`src/rtl/fp32_mul_scoreboard.sv`:
```
// Scoreboard for the pipelined fp32 multiplier: delays operands and golden result by the DUT
// latency, compares with a sign-correct ULP distance, and reports via counters, capture and FSM.
module fp32_mul_scoreboard #(
   parameter int unsigned LATENCY     = 5,
   parameter int unsigned TOL         = 1,
   parameter bit          NAN_EQ      = 1'b1,
   parameter bit          STOP_ON_ERR = 1'b1,
   parameter int unsigned CNT_W       = 16
) (
   input  logic             clk,
   input  logic             rst,
   input  logic             val,
   input  logic             over,
   input  logic [31:0]      x1,
   input  logic [31:0]      x2,
   input  logic [31:0]      expct,
   input  logic [31:0]      y,
   output logic             chk_val,
   output logic             err,
   output logic [CNT_W-1:0] chk_cnt,
   output logic [CNT_W-1:0] err_cnt,
   output logic [31:0]      fail_x1,
   output logic [31:0]      fail_x2,
   output logic [31:0]      fail_y,
   output logic [31:0]      fail_exp,
   output logic [1:0]       state,
   output logic             pass
);

   typedef enum logic [1:0] {
      S_IDLE = 2'd0,
      S_RUN  = 2'd1,
      S_FAIL = 2'd2,
      S_DONE = 2'd3
   } state_e;

   localparam logic [CNT_W-1:0] CNT_MAX = '1;

   // Delay line: index LATENCY-1 lines up with the DUT output y
   logic        val_sr_q  [LATENCY];
   logic        over_sr_q [LATENCY];
   logic [31:0] x1_sr_q   [LATENCY];
   logic [31:0] x2_sr_q   [LATENCY];
   logic [31:0] exp_sr_q  [LATENCY];

   state_e           state_q, state_d;
   logic             chk_val_q, err_q, pass_q, pass_d;
   logic [CNT_W-1:0] chk_cnt_q, chk_cnt_d, err_cnt_q, err_cnt_d;
   logic [31:0]      fail_x1_q, fail_x2_q, fail_y_q, fail_exp_q;

   logic               val_dl_c, over_dl_c, active_c, mis_c, fail_c, cap_c;
   logic [31:0]        exp_dl_c;
   logic signed [32:0] key_y_c, key_e_c;
   logic signed [33:0] diff_c;
   logic [33:0]        dist_c;
   logic               nan_y_c, nan_e_c;

   function automatic logic is_nan(input logic [31:0] b);
      return (&b[30:23]) && (|b[22:0]);
   endfunction

   // Sign-magnitude to two's complement so adjacent floats differ by one, through zero
   function automatic logic signed [32:0] fp_key(input logic [31:0] b);
      logic signed [32:0] mag;
      mag = $signed({2'b00, b[30:0]});
      return b[31] ? -mag : mag;
   endfunction

   always_comb begin
      val_dl_c  = val_sr_q[LATENCY-1];
      over_dl_c = over_sr_q[LATENCY-1];
      exp_dl_c  = exp_sr_q[LATENCY-1];
      key_y_c   = fp_key(y);
      key_e_c   = fp_key(exp_dl_c);
      diff_c    = {key_y_c[32], key_y_c} - {key_e_c[32], key_e_c};
      dist_c    = diff_c[33] ? 34'(-diff_c) : 34'(diff_c);
      nan_y_c   = is_nan(y);
      nan_e_c   = is_nan(exp_dl_c);
      mis_c     = 1'b0;
      if (nan_y_c && nan_e_c) begin
         mis_c = NAN_EQ ? 1'b0 : (y != exp_dl_c);
      end else if (nan_y_c || nan_e_c) begin
         mis_c = 1'b1;
      end else begin
         mis_c = dist_c > 34'(TOL);
      end
   end

   // Next-state, counters and pass decision
   always_comb begin
      active_c  = val_dl_c && ((state_q == S_IDLE) || (state_q == S_RUN));
      fail_c    = active_c && mis_c;
      cap_c     = fail_c && (err_cnt_q == '0);
      chk_cnt_d = chk_cnt_q;
      err_cnt_d = err_cnt_q;
      state_d   = state_q;
      if (active_c && (chk_cnt_q != CNT_MAX)) chk_cnt_d = chk_cnt_q + CNT_W'(1);
      if (fail_c && (err_cnt_q != CNT_MAX))   err_cnt_d = err_cnt_q + CNT_W'(1);
      case (state_q)
         S_IDLE, S_RUN: begin
            if (over_dl_c)                      state_d = S_DONE;
            else if (fail_c && STOP_ON_ERR)     state_d = S_FAIL;
            else if (active_c)                  state_d = S_RUN;
         end
         S_FAIL:  if (over_dl_c) state_d = S_DONE;
         default: state_d = S_DONE;
      endcase
      pass_d = (state_d == S_DONE) && (err_cnt_d == '0);
   end

   always_ff @(posedge clk or negedge rst) begin
      if (!rst) begin
         for (int i = 0; i < int'(LATENCY); i++) begin
            val_sr_q[i]  <= 1'b0;
            over_sr_q[i] <= 1'b0;
            x1_sr_q[i]   <= '0;
            x2_sr_q[i]   <= '0;
            exp_sr_q[i]  <= '0;
         end
         state_q    <= S_IDLE;
         chk_val_q  <= 1'b0;
         err_q      <= 1'b0;
         pass_q     <= 1'b0;
         chk_cnt_q  <= '0;
         err_cnt_q  <= '0;
         fail_x1_q  <= '0;
         fail_x2_q  <= '0;
         fail_y_q   <= '0;
         fail_exp_q <= '0;
      end else begin
         val_sr_q[0]  <= val;
         over_sr_q[0] <= over;
         x1_sr_q[0]   <= x1;
         x2_sr_q[0]   <= x2;
         exp_sr_q[0]  <= expct;
         for (int i = 1; i < int'(LATENCY); i++) begin
            val_sr_q[i]  <= val_sr_q[i-1];
            over_sr_q[i] <= over_sr_q[i-1];
            x1_sr_q[i]   <= x1_sr_q[i-1];
            x2_sr_q[i]   <= x2_sr_q[i-1];
            exp_sr_q[i]  <= exp_sr_q[i-1];
         end
         state_q   <= state_d;
         chk_val_q <= active_c;
         err_q     <= fail_c;
         pass_q    <= pass_d;
         chk_cnt_q <= chk_cnt_d;
         err_cnt_q <= err_cnt_d;
         if (cap_c) begin
            fail_x1_q  <= x1_sr_q[LATENCY-1];
            fail_x2_q  <= x2_sr_q[LATENCY-1];
            fail_y_q   <= y;
            fail_exp_q <= exp_dl_c;
         end
      end
   end

   assign chk_val  = chk_val_q;
   assign err      = err_q;
   assign chk_cnt  = chk_cnt_q;
   assign err_cnt  = err_cnt_q;
   assign fail_x1  = fail_x1_q;
   assign fail_x2  = fail_x2_q;
   assign fail_y   = fail_y_q;
   assign fail_exp = fail_exp_q;
   assign state    = state_q;
   assign pass     = pass_q;

endmodule

```
`config.mk`:
```
export PLATFORM = ihp-sg13g2
export DESIGN_NAME = fp32_mul_scoreboard
export DESIGN_NICKNAME = d
export VERILOG_FILES = /design/src/rtl/fp32_mul_scoreboard.sv
export SDC_FILE = /design/constraint.sdc
export NUM_CORES = 1
export LEC_CHECK = 0
export BUFFER_PORTS_ARGS = -buffer_cell sg13g2_buf_2
export CAP_MARGIN = 20
export CORE_MARGIN = 20
export CORE_UTILIZATION = 45
export DETAILED_ROUTE_END_ITERATION = 10
export MAX_ROUTING_LAYER = Metal4
export PLACE_DENSITY = 0.66
export REMOVE_ABC_BUFFERS = 1
export SETUP_SLACK_MARGIN = 0.2
export SYNTH_ARGS = -nofsm -noshare
export SYNTH_HDL_FRONTEND = slang
export SYNTH_SLANG_ARGS = --single-unit
```
`constraint.sdc`:
```
create_clock -name clk -period 7.11 [get_ports clk]
set_input_delay 0.3555 -clock clk [delete_from_list [all_inputs] [get_ports clk]]
set_output_delay 0.3555 -clock clk [all_outputs]
set_load 0.005 [all_outputs]
```
==> flow_summary_export.csv, run 1 <==
group,metric,value,unit
clocking,clk_latency,0.36,ns
clocking,numCtsBuffers,99,
hold_path,hp-class,"primary input to flop",
clocking,clock_path_buffers,3,
floorplan,num_rows,88,
sta,skew,0.04135,ns
run_status,violations,"max-fanout violations",
global_route,first_global_vias,18710,
critical_path,end_kind,"flop",
detailed_routing,drt-initial-drc-count,1219,
critical_path,worstPathMaxFanout,8,
placement,dpl-instance-area,52340,µm²
critical_path,worst_path_max_delay_cell,"nor4_1",
floorplan,die_height,376.5,µm
yosys,synth_top_area_frac,0.6296,
critical_path,worstPathCellList,"buf_2 -> nor4_1 -> buf_1 -> nand4_1 -> buf_1 -> o21ai_1 -> nand2_1 -> xnor2_1 -> nand4_1 -> a221oi_1 -> a221oi_1 -> o21ai_1 -> nand2_1 -> a221oi_1 -> nand4_1 -> or4_1 -> a221oi_1 -> a21oi_2 -> nor3_2 -> buf_2 -> buf_2 -> buf_1 -> mux2_1",
floorplan,fp.dieArea,141800,µm²
final_layout,post-route-util,0.5261,
clocking,cts_tree,"built",
global_route,grt_max_degree,17,
clocking,clockRootBuffer,"buf_16",
yosys,ys_types,39,
final_layout,fin_nets,2941,
clocking,path_clk_slew,0.03,ns
final_layout,final_cells,2822,
clocking,cts_setup_buffers,0,
yosys,synth_area_leaders,"dfrbpq_1, mux2_1, xnor2_1, o21ai_1, buf_1",
floorplan,n_tap_cell,0,
sta,slew_headroom,0.6812,
run_status,status,"finished, violations left",
final_layout,design_area,58800,µm²
critical_path,rrSetupSlack,1.26,ns
sta,drv_fanout,1,
detailed_routing,ant_nets,0,
flow_run,maxCapViolCount,0,
sta,hold_violations,0,
placement,placed_cells,2627,
global_route,antenna_found_initial,0,
final_layout,diodes,0,
final_layout,drive_gt1_frac,0.1598,
yosys,postSynthCellCount,2368,
critical_path,rr_endpoint,"fail_y[18]",
detailed_routing,wl_per_cell,31.30,µm
yosys,ys_top_cells_by_count,"dfrbpq_1, mux2_1, buf_1, nor2_1, o21ai_1",
critical_path,r2r-start,"exp_dl_c[7]",
placement,pre_cts_ws,0.6028,ns
detailed_routing,dr.pass1.iters,5,
global_route,track_usage,0.1081,
yosys,syn_avg_cell_area,21.52,µm²
sta,fin_crit,6.115,ns
floorplan,start_util,0.4560,
floorplan,coreArea,111800,µm²
yosys,synth_area_leader_cell,"dfrbpq_1",
critical_path,required,7.31,ns
critical_path,cpPeakStageDelay,0.66,ns
final_layout,area_delta_synth_final,15.36,%
pwr,total_power,9.005,mW
critical_path,critPathKind,"primary input to flop",
sta,finalMaxSlewViolations,0,
floorplan,io_pins,297,
critical_path,cp.arrival,6.31,ns
critical_path,critical_path.startpoint,"y[1]",
placement,port_buffers,296,
placement,place_congestion,0.6655,
yosys,ys_warn_count,1,
global_route,grt_overflow,0,
critical_path,critical_path.endpoint,"fail_y[18]",
sta,setup_ws,0.9954,ns
sta,worstMarginPinSlew,0.7993,ns
yosys,ys.flop_type,"dfrbpq_1",
yosys,yosysMostFrequentCell,"dfrbpq_1",
detailed_routing,drc_errors,0,
critical_path,crit_path_start_kind,"primary input",
sta,period_share,0.8600,
clocking,cts_sinks,655,
yosys,synth_seq_cells,655,
sta,rsz0062_at_grt,"false",
pwr,worst_ir_drop_vdd,1.865,mV
detailed_routing,routed_via_density,6.652,
floorplan,die_w,376.5,µm
critical_path,cpMostUsedCell,"a221oi_1",
placement,dp_hpwl,67290,µm
clocking,htreeDepth,4,
detailed_routing,finalWirelength,88340,µm
critical_path,r2r_cells,21,
global_route,grt_first_pass_wirelength,133600,µm
yosys,synth.cell_area,50970,µm²
detailed_routing,num_vias,18770,
sta,setup_viol,0,
yosys,ys_seq_area_frac,0.6296,
pwr,power_density,153.2,nW/µm²
final_layout,n_fill_cell,5697,
sta,fmax,163.5,MHz
pwr,power_leakage,3787,nW
cells in the final DEF, fill, tap and decap left out, types with 25 or more instances in the layout:
cell / count
nor3_1: 57
mux2_1: 156
o21ai_1: 135
a21o_1: 32
or2_1: 32
inv_1: 68
dfrbpq_1: 655
nand4_1: 55
nand2_1: 120
and2_1: 45
a21oi_1: 103
nand3_1: 74
nor4_1: 33
nand2b_1: 36
buf_1: 213
and4_1: 25
dlygate4sd3_1: 81
xnor2_1: 93
nor2_1: 142
buf_16: 113
buf_2: 299
a221oi_1: 57
a22oi_1: 37
cell type report:
cell class / count / area [µm²] / share of cell area
flip-flops and latches: 655 / 32090 / 0.5458
multi-input cells: 1389 / 15570 / 0.2648
repair buffers: 596 / 5634 / 0.09582
clock buffers: 113 / 5126 / 0.08718
inverters: 68 / 372.0 / 0.006326
clock inverters: 1 / 5.443 / 0.00009258
power by group:
part           switching [mW]  total (mW)  internal [mW]
Sequential             0.0273        5.06           5.03
Clock                    1.06        3.37           2.30
Combinational           0.349       0.576          0.226
Total                    1.44        9.00           7.56
stage by stage:
step	setup TNS (ns)	hold slack [ns]
after floorplan	-88.60	0.1836
after CTS	0	0.008614
final	0	0.1173
after global routing	0	0.0003248
after detailed placement	0	0.1842
after global placement	0	0.1837
registers in the layout (all words and copies together), names as in the netlist:
register   count
chk_cnt       16
chk_val        1
err            1
err_cnt       16
exp_dl_c      32
exp_sr_q     128
fail_exp      32
fail_x1       32
fail_x2       32
fail_y        32
over_dl_c      1
over_sr_q      4
pass           1
state          2
val_dl_c       1
val_sr_q       4
x1_sr_q      160
x2_sr_q      160
per-layer routing:
metal | share of wire | vias up | track usage | wire length, µm
Metal5 | 0 | - | - | 0
Metal4 | 0.035 | 0 | 0.001004 | 3135
Metal3 | 0.43 | 592 | 0.1243 | 38000
Metal2 | 0.53 | 8589 | 0.1950 | 47200
Metal1 | - | 9591 | - | -
cell families (layout without fill, tap and decap cells):
family	after synthesis	count (layout)	share of synthesized area
flip-flops	655	655	0.6296
AO/OA/AOI/OAI	369	369	0.07587
AND/OR/NAND/NOR	747	747	0.1408
XOR/XNOR	117	117	0.03332
multiplexers	156	156	0.05554
buffers and inverters	324	778	0.06490
worst min path at each step:
stage                               end          from  depth (start not counted)  slack (ns)
after floorplan             exp_dl_c[0]  exp_sr_q[32]                          0        0.18
after global placement      x1_sr_q[84]  x1_sr_q[116]                          0        0.18
after detailed placement   exp_dl_c[14]  exp_sr_q[46]                          0        0.18
after CTS                  x2_sr_q[156]        x2[28]                          1       0.009
after global routing      exp_sr_q[131]      expct[3]                          1      0.0003
final                     exp_sr_q[135]      expct[7]                          1        0.12
critical path, delay by kind of cell:
kind / cells / cell delay [ns]
AO/OA/AOI/OAI: 7 / 1.61
XOR/XNOR: 1 / 0.25
buffers and inverters: 6 / 1.27
AND/OR/NAND/NOR: 8 / 2.59
multiplexers: 1 / 0.20
what timing repair did:
| item | in CTS | in global routing |
|---|---|---|
| hold endpoints to repair | 0 | 81 |
| hold buffers | 0 | 81 |
| gates resized for setup | 0 | 0 |
| setup endpoints to repair | 0 | 0 |
Note: power is estimated with default switching activity, not from simulation.
==> inputs of run 2 (changes only) <==
PLACE_DENSITY = 0.68   (was 0.66)
clock period = 5.2 ns   (was 7.11 ns; I/O delays follow)
==> run 2 against run 1 <==
Setup slack worse by 0.51 ns. Via count is 1.4% higher. Largest cell class unchanged. Sequential power increased by 37%. The run still ends with max-fanout violations unresolved. Total power rose by 37%. Sequential cell count unchanged.
==> flow_summary_export.csv, run 2 (synthesis gave the netlist of run 1 again) <==
group,metric,value,unit
run_status,status,"finished, violations left",
run_status,violations,"max-fanout violations",
critical_path,worstPathMaxFanout,8,
sta,slew_headroom,0.6863,
pwr,clockPowerShare,0.373,
critical_path,critPathKind,"flop to flop",
detailed_routing,ant_nets,0,
floorplan,num_rows,88,
sta,setup-tns-final,0,ns
floorplan,fp.dieArea,141800,µm²
floorplan,n_tap_cell,0,
floorplan,coreArea,111800,µm²
sta,rsz0062_at_grt,"false",
detailed_routing,metal3_length,38260,µm
final_layout,post-route-util,0.5323,
detailed_routing,finalWirelength,90550,µm
final_layout,layout_common_cells,"dfrbpq_1, buf_2, buf_1",
sta,skew,0.01856,ns
global_route,grt_first_pass_wirelength,138200,µm
clocking,clk_latency,0.34,ns
critical_path,cpMostUsedCell,"nand4_1",
detailed_routing,drt-initial-drc-count,1160,
detailed_routing,drc_errors,0,
pwr,p_sw,1.968,mW
sta,setup_viol,0,
critical_path,cp.arrival,4.93,ns
global_route,antenna_found_initial,0,
pwr,power_leakage,3760,nW
sta,finalMaxSlewViolations,0,
sta,drv_fanout,1,
critical_path,cpPeakStageDelay,0.31,ns
pwr,worst_ir_drop_vdd,2.454,mV
critical_path,end_kind,"flop",
placement,place_congestion,0.6706,
final_layout,final_common_cell,"dfrbpq_1",
clocking,numCtsBuffers,99,
global_route,first_global_vias,19340,
critical_path,crit_path_start_kind,"flop",
detailed_routing,dr.pass1.iters,5,
final_layout,area_delta_synth_final,16.72,%
floorplan,io_pins,297,
sta,whs,0.1129,ns
final_layout,fin_nets,2999,
pwr,pwr-share-seq,0.561,
detailed_routing,routedLengthmetal2,49160,µm
final_layout,reg.largest.list,"x1_sr_q x160, x2_sr_q x160, exp_sr_q x128",
pwr,p_sw_frac,0.1597,
placement,port_buffers,296,
flow_run,maxCapViolCount,0,
final_layout,diodes,0,
clocking,clockRootBuffer,"buf_16",
placement,dpl-instance-area,52650,µm²
pwr,power_density,207.1,nW/µm²
sta,fin_crit,4.711,ns
floorplan,start_util,0.4560,
critical_path,worstPathCellList,"nor4_2 -> buf_1 -> and4_1 -> a21oi_1 -> xnor2_1 -> xnor2_1 -> nand4_1 -> nor2b_1 -> a21o_1 -> nand4_1 -> nor3_1 -> nand3_1 -> o21ai_1 -> nand4_1 -> or4_1 -> or4_1 -> a21oi_2 -> buf_1 -> mux2_1 -> nor4_1 -> and4_1",
global_route,busiest_layer,"Metal2",
global_route,use_metal3,0.1236,
hold_path,hp-class,"primary input to flop",
global_route,grt_overflow,0,
critical_path,worst_path_max_delay_cell,"nor3_1",
global_route,gr-usage-metal2,0.2058,
floorplan,die_height,376.5,µm
sta,period_share,0.9061,
pwr,comb_power_share,0.066,
detailed_routing,wl_per_cell,31.44,µm
detailed_routing,num_vias,19040,
pwr,internal_power,10.35,mW
global_route,track_usage,0.1116,
clocking,path_clk_slew,0.03,ns
sta,fmax,212.2,MHz
final_layout,design_area,59490,µm²
sta,hold_violations,0,
detailed_routing,routed_via_density,6.611,
detailed_routing,metal4_length,3126,µm
floorplan,die_w,376.5,µm
critical_path,required,5.42,ns
global_route,grt_max_degree,17,
final_layout,drive_gt1_frac,0.1618,
clocking,htreeDepth,4,
sta,worstMarginPinSlew,0.7867,ns
clocking,cts_sinks,655,
global_route,use_metal4,0.002333,
placement,dp_hpwl,68720,µm
clocking,cts_tree,"built",
clocking,clock_path_buffers,3,
run 2: changes by cell type in the layout (fill, tap and decap cells not counted), sizes merged:
cell / before / now
buf: 628 / 669
dlygate4sd3: 81 / 98
run 2: path summary, 6_finish.rpt:
check                      slack [ns]           end          from  depth (start not counted)
hold / removal                   0.11    fail_y[30]         y[30]                          2
max in group asynchronous        3.45  fail_exp[15]           rst                          8
setup reg to reg                 0.49          pass   exp_dl_c[7]                         21
min in group asynchronous        0.15   x2_sr_q[44]           rst                          1
setup / recovery                 0.49          pass   exp_dl_c[7]                         21
hold reg to reg                  0.19  exp_dl_c[29]  exp_sr_q[61]                          0
run 2: metrics by stage:
step / setup slack [ns] / cells / power, mW
floorplan: -2.507 / 2112 / 7.409
global placement: 0.4961 / 2657 / 7.687
detailed placement: 0.4123 / 2657 / 7.710
CTS: 0.4669 / 2869 / 12.37
global route: 0.2247 / 2880 / 12.64
finish: 0.4885 / 2880 / 12.32
run 2: metal layers:
metal	vias up	share of wire
Metal1	9728	-
Metal2	8722	0.54
Metal3	591	0.42
Metal4	0	0.035
Metal5	-	0
run 2: critical path: cells and delay by family (launching register included):
family / cells / cell delay, ns
muxes: 1 / 0.19
and+or+nand+nor: 12 / 2.54
AOI/OAI and AO/OA: 4 / 0.69
buffers and inverters: 2 / 0.39
DFF: 1 / 0.25
xor gates and xnor gates: 2 / 0.52
run 2: power groups by stage:
| stage | clock network [mW] | logic [mW] | registers, mW |
|---|---|---|---|
| finish | 4.59 | 0.810 | 6.92 |
| global route | 4.83 | 0.887 | 6.93 |
| CTS | 4.66 | 0.796 | 6.92 |
| detailed placement | 0 | 0.747 | 6.96 |
| global placement | 0 | 0.728 | 6.96 |
| floorplan | 0 | 0.453 | 6.96 |
run 2: final cells by class:
| cell class | instances | area, µm² |
|---|---|---|
| flip-flops and latches | 655 | 32090 |
| multi-input cells | 1389 | 15580 |
| clock inverters | 1 | 5.443 |
| repair buffers | 654 | 6318 |
| clock buffers | 113 | 5126 |
| fillers | 5646 | 52280 |
| inverters | 68 | 372.0 |
run 2: what timing repair did:
action / CTS / global route
hold buffers: 98 / 0
setup buffers: 0 / 11
endpoints found under the setup margin: 0 / 112
endpoints found under the hold margin: 98 / 0
resized for setup: 0 / 1
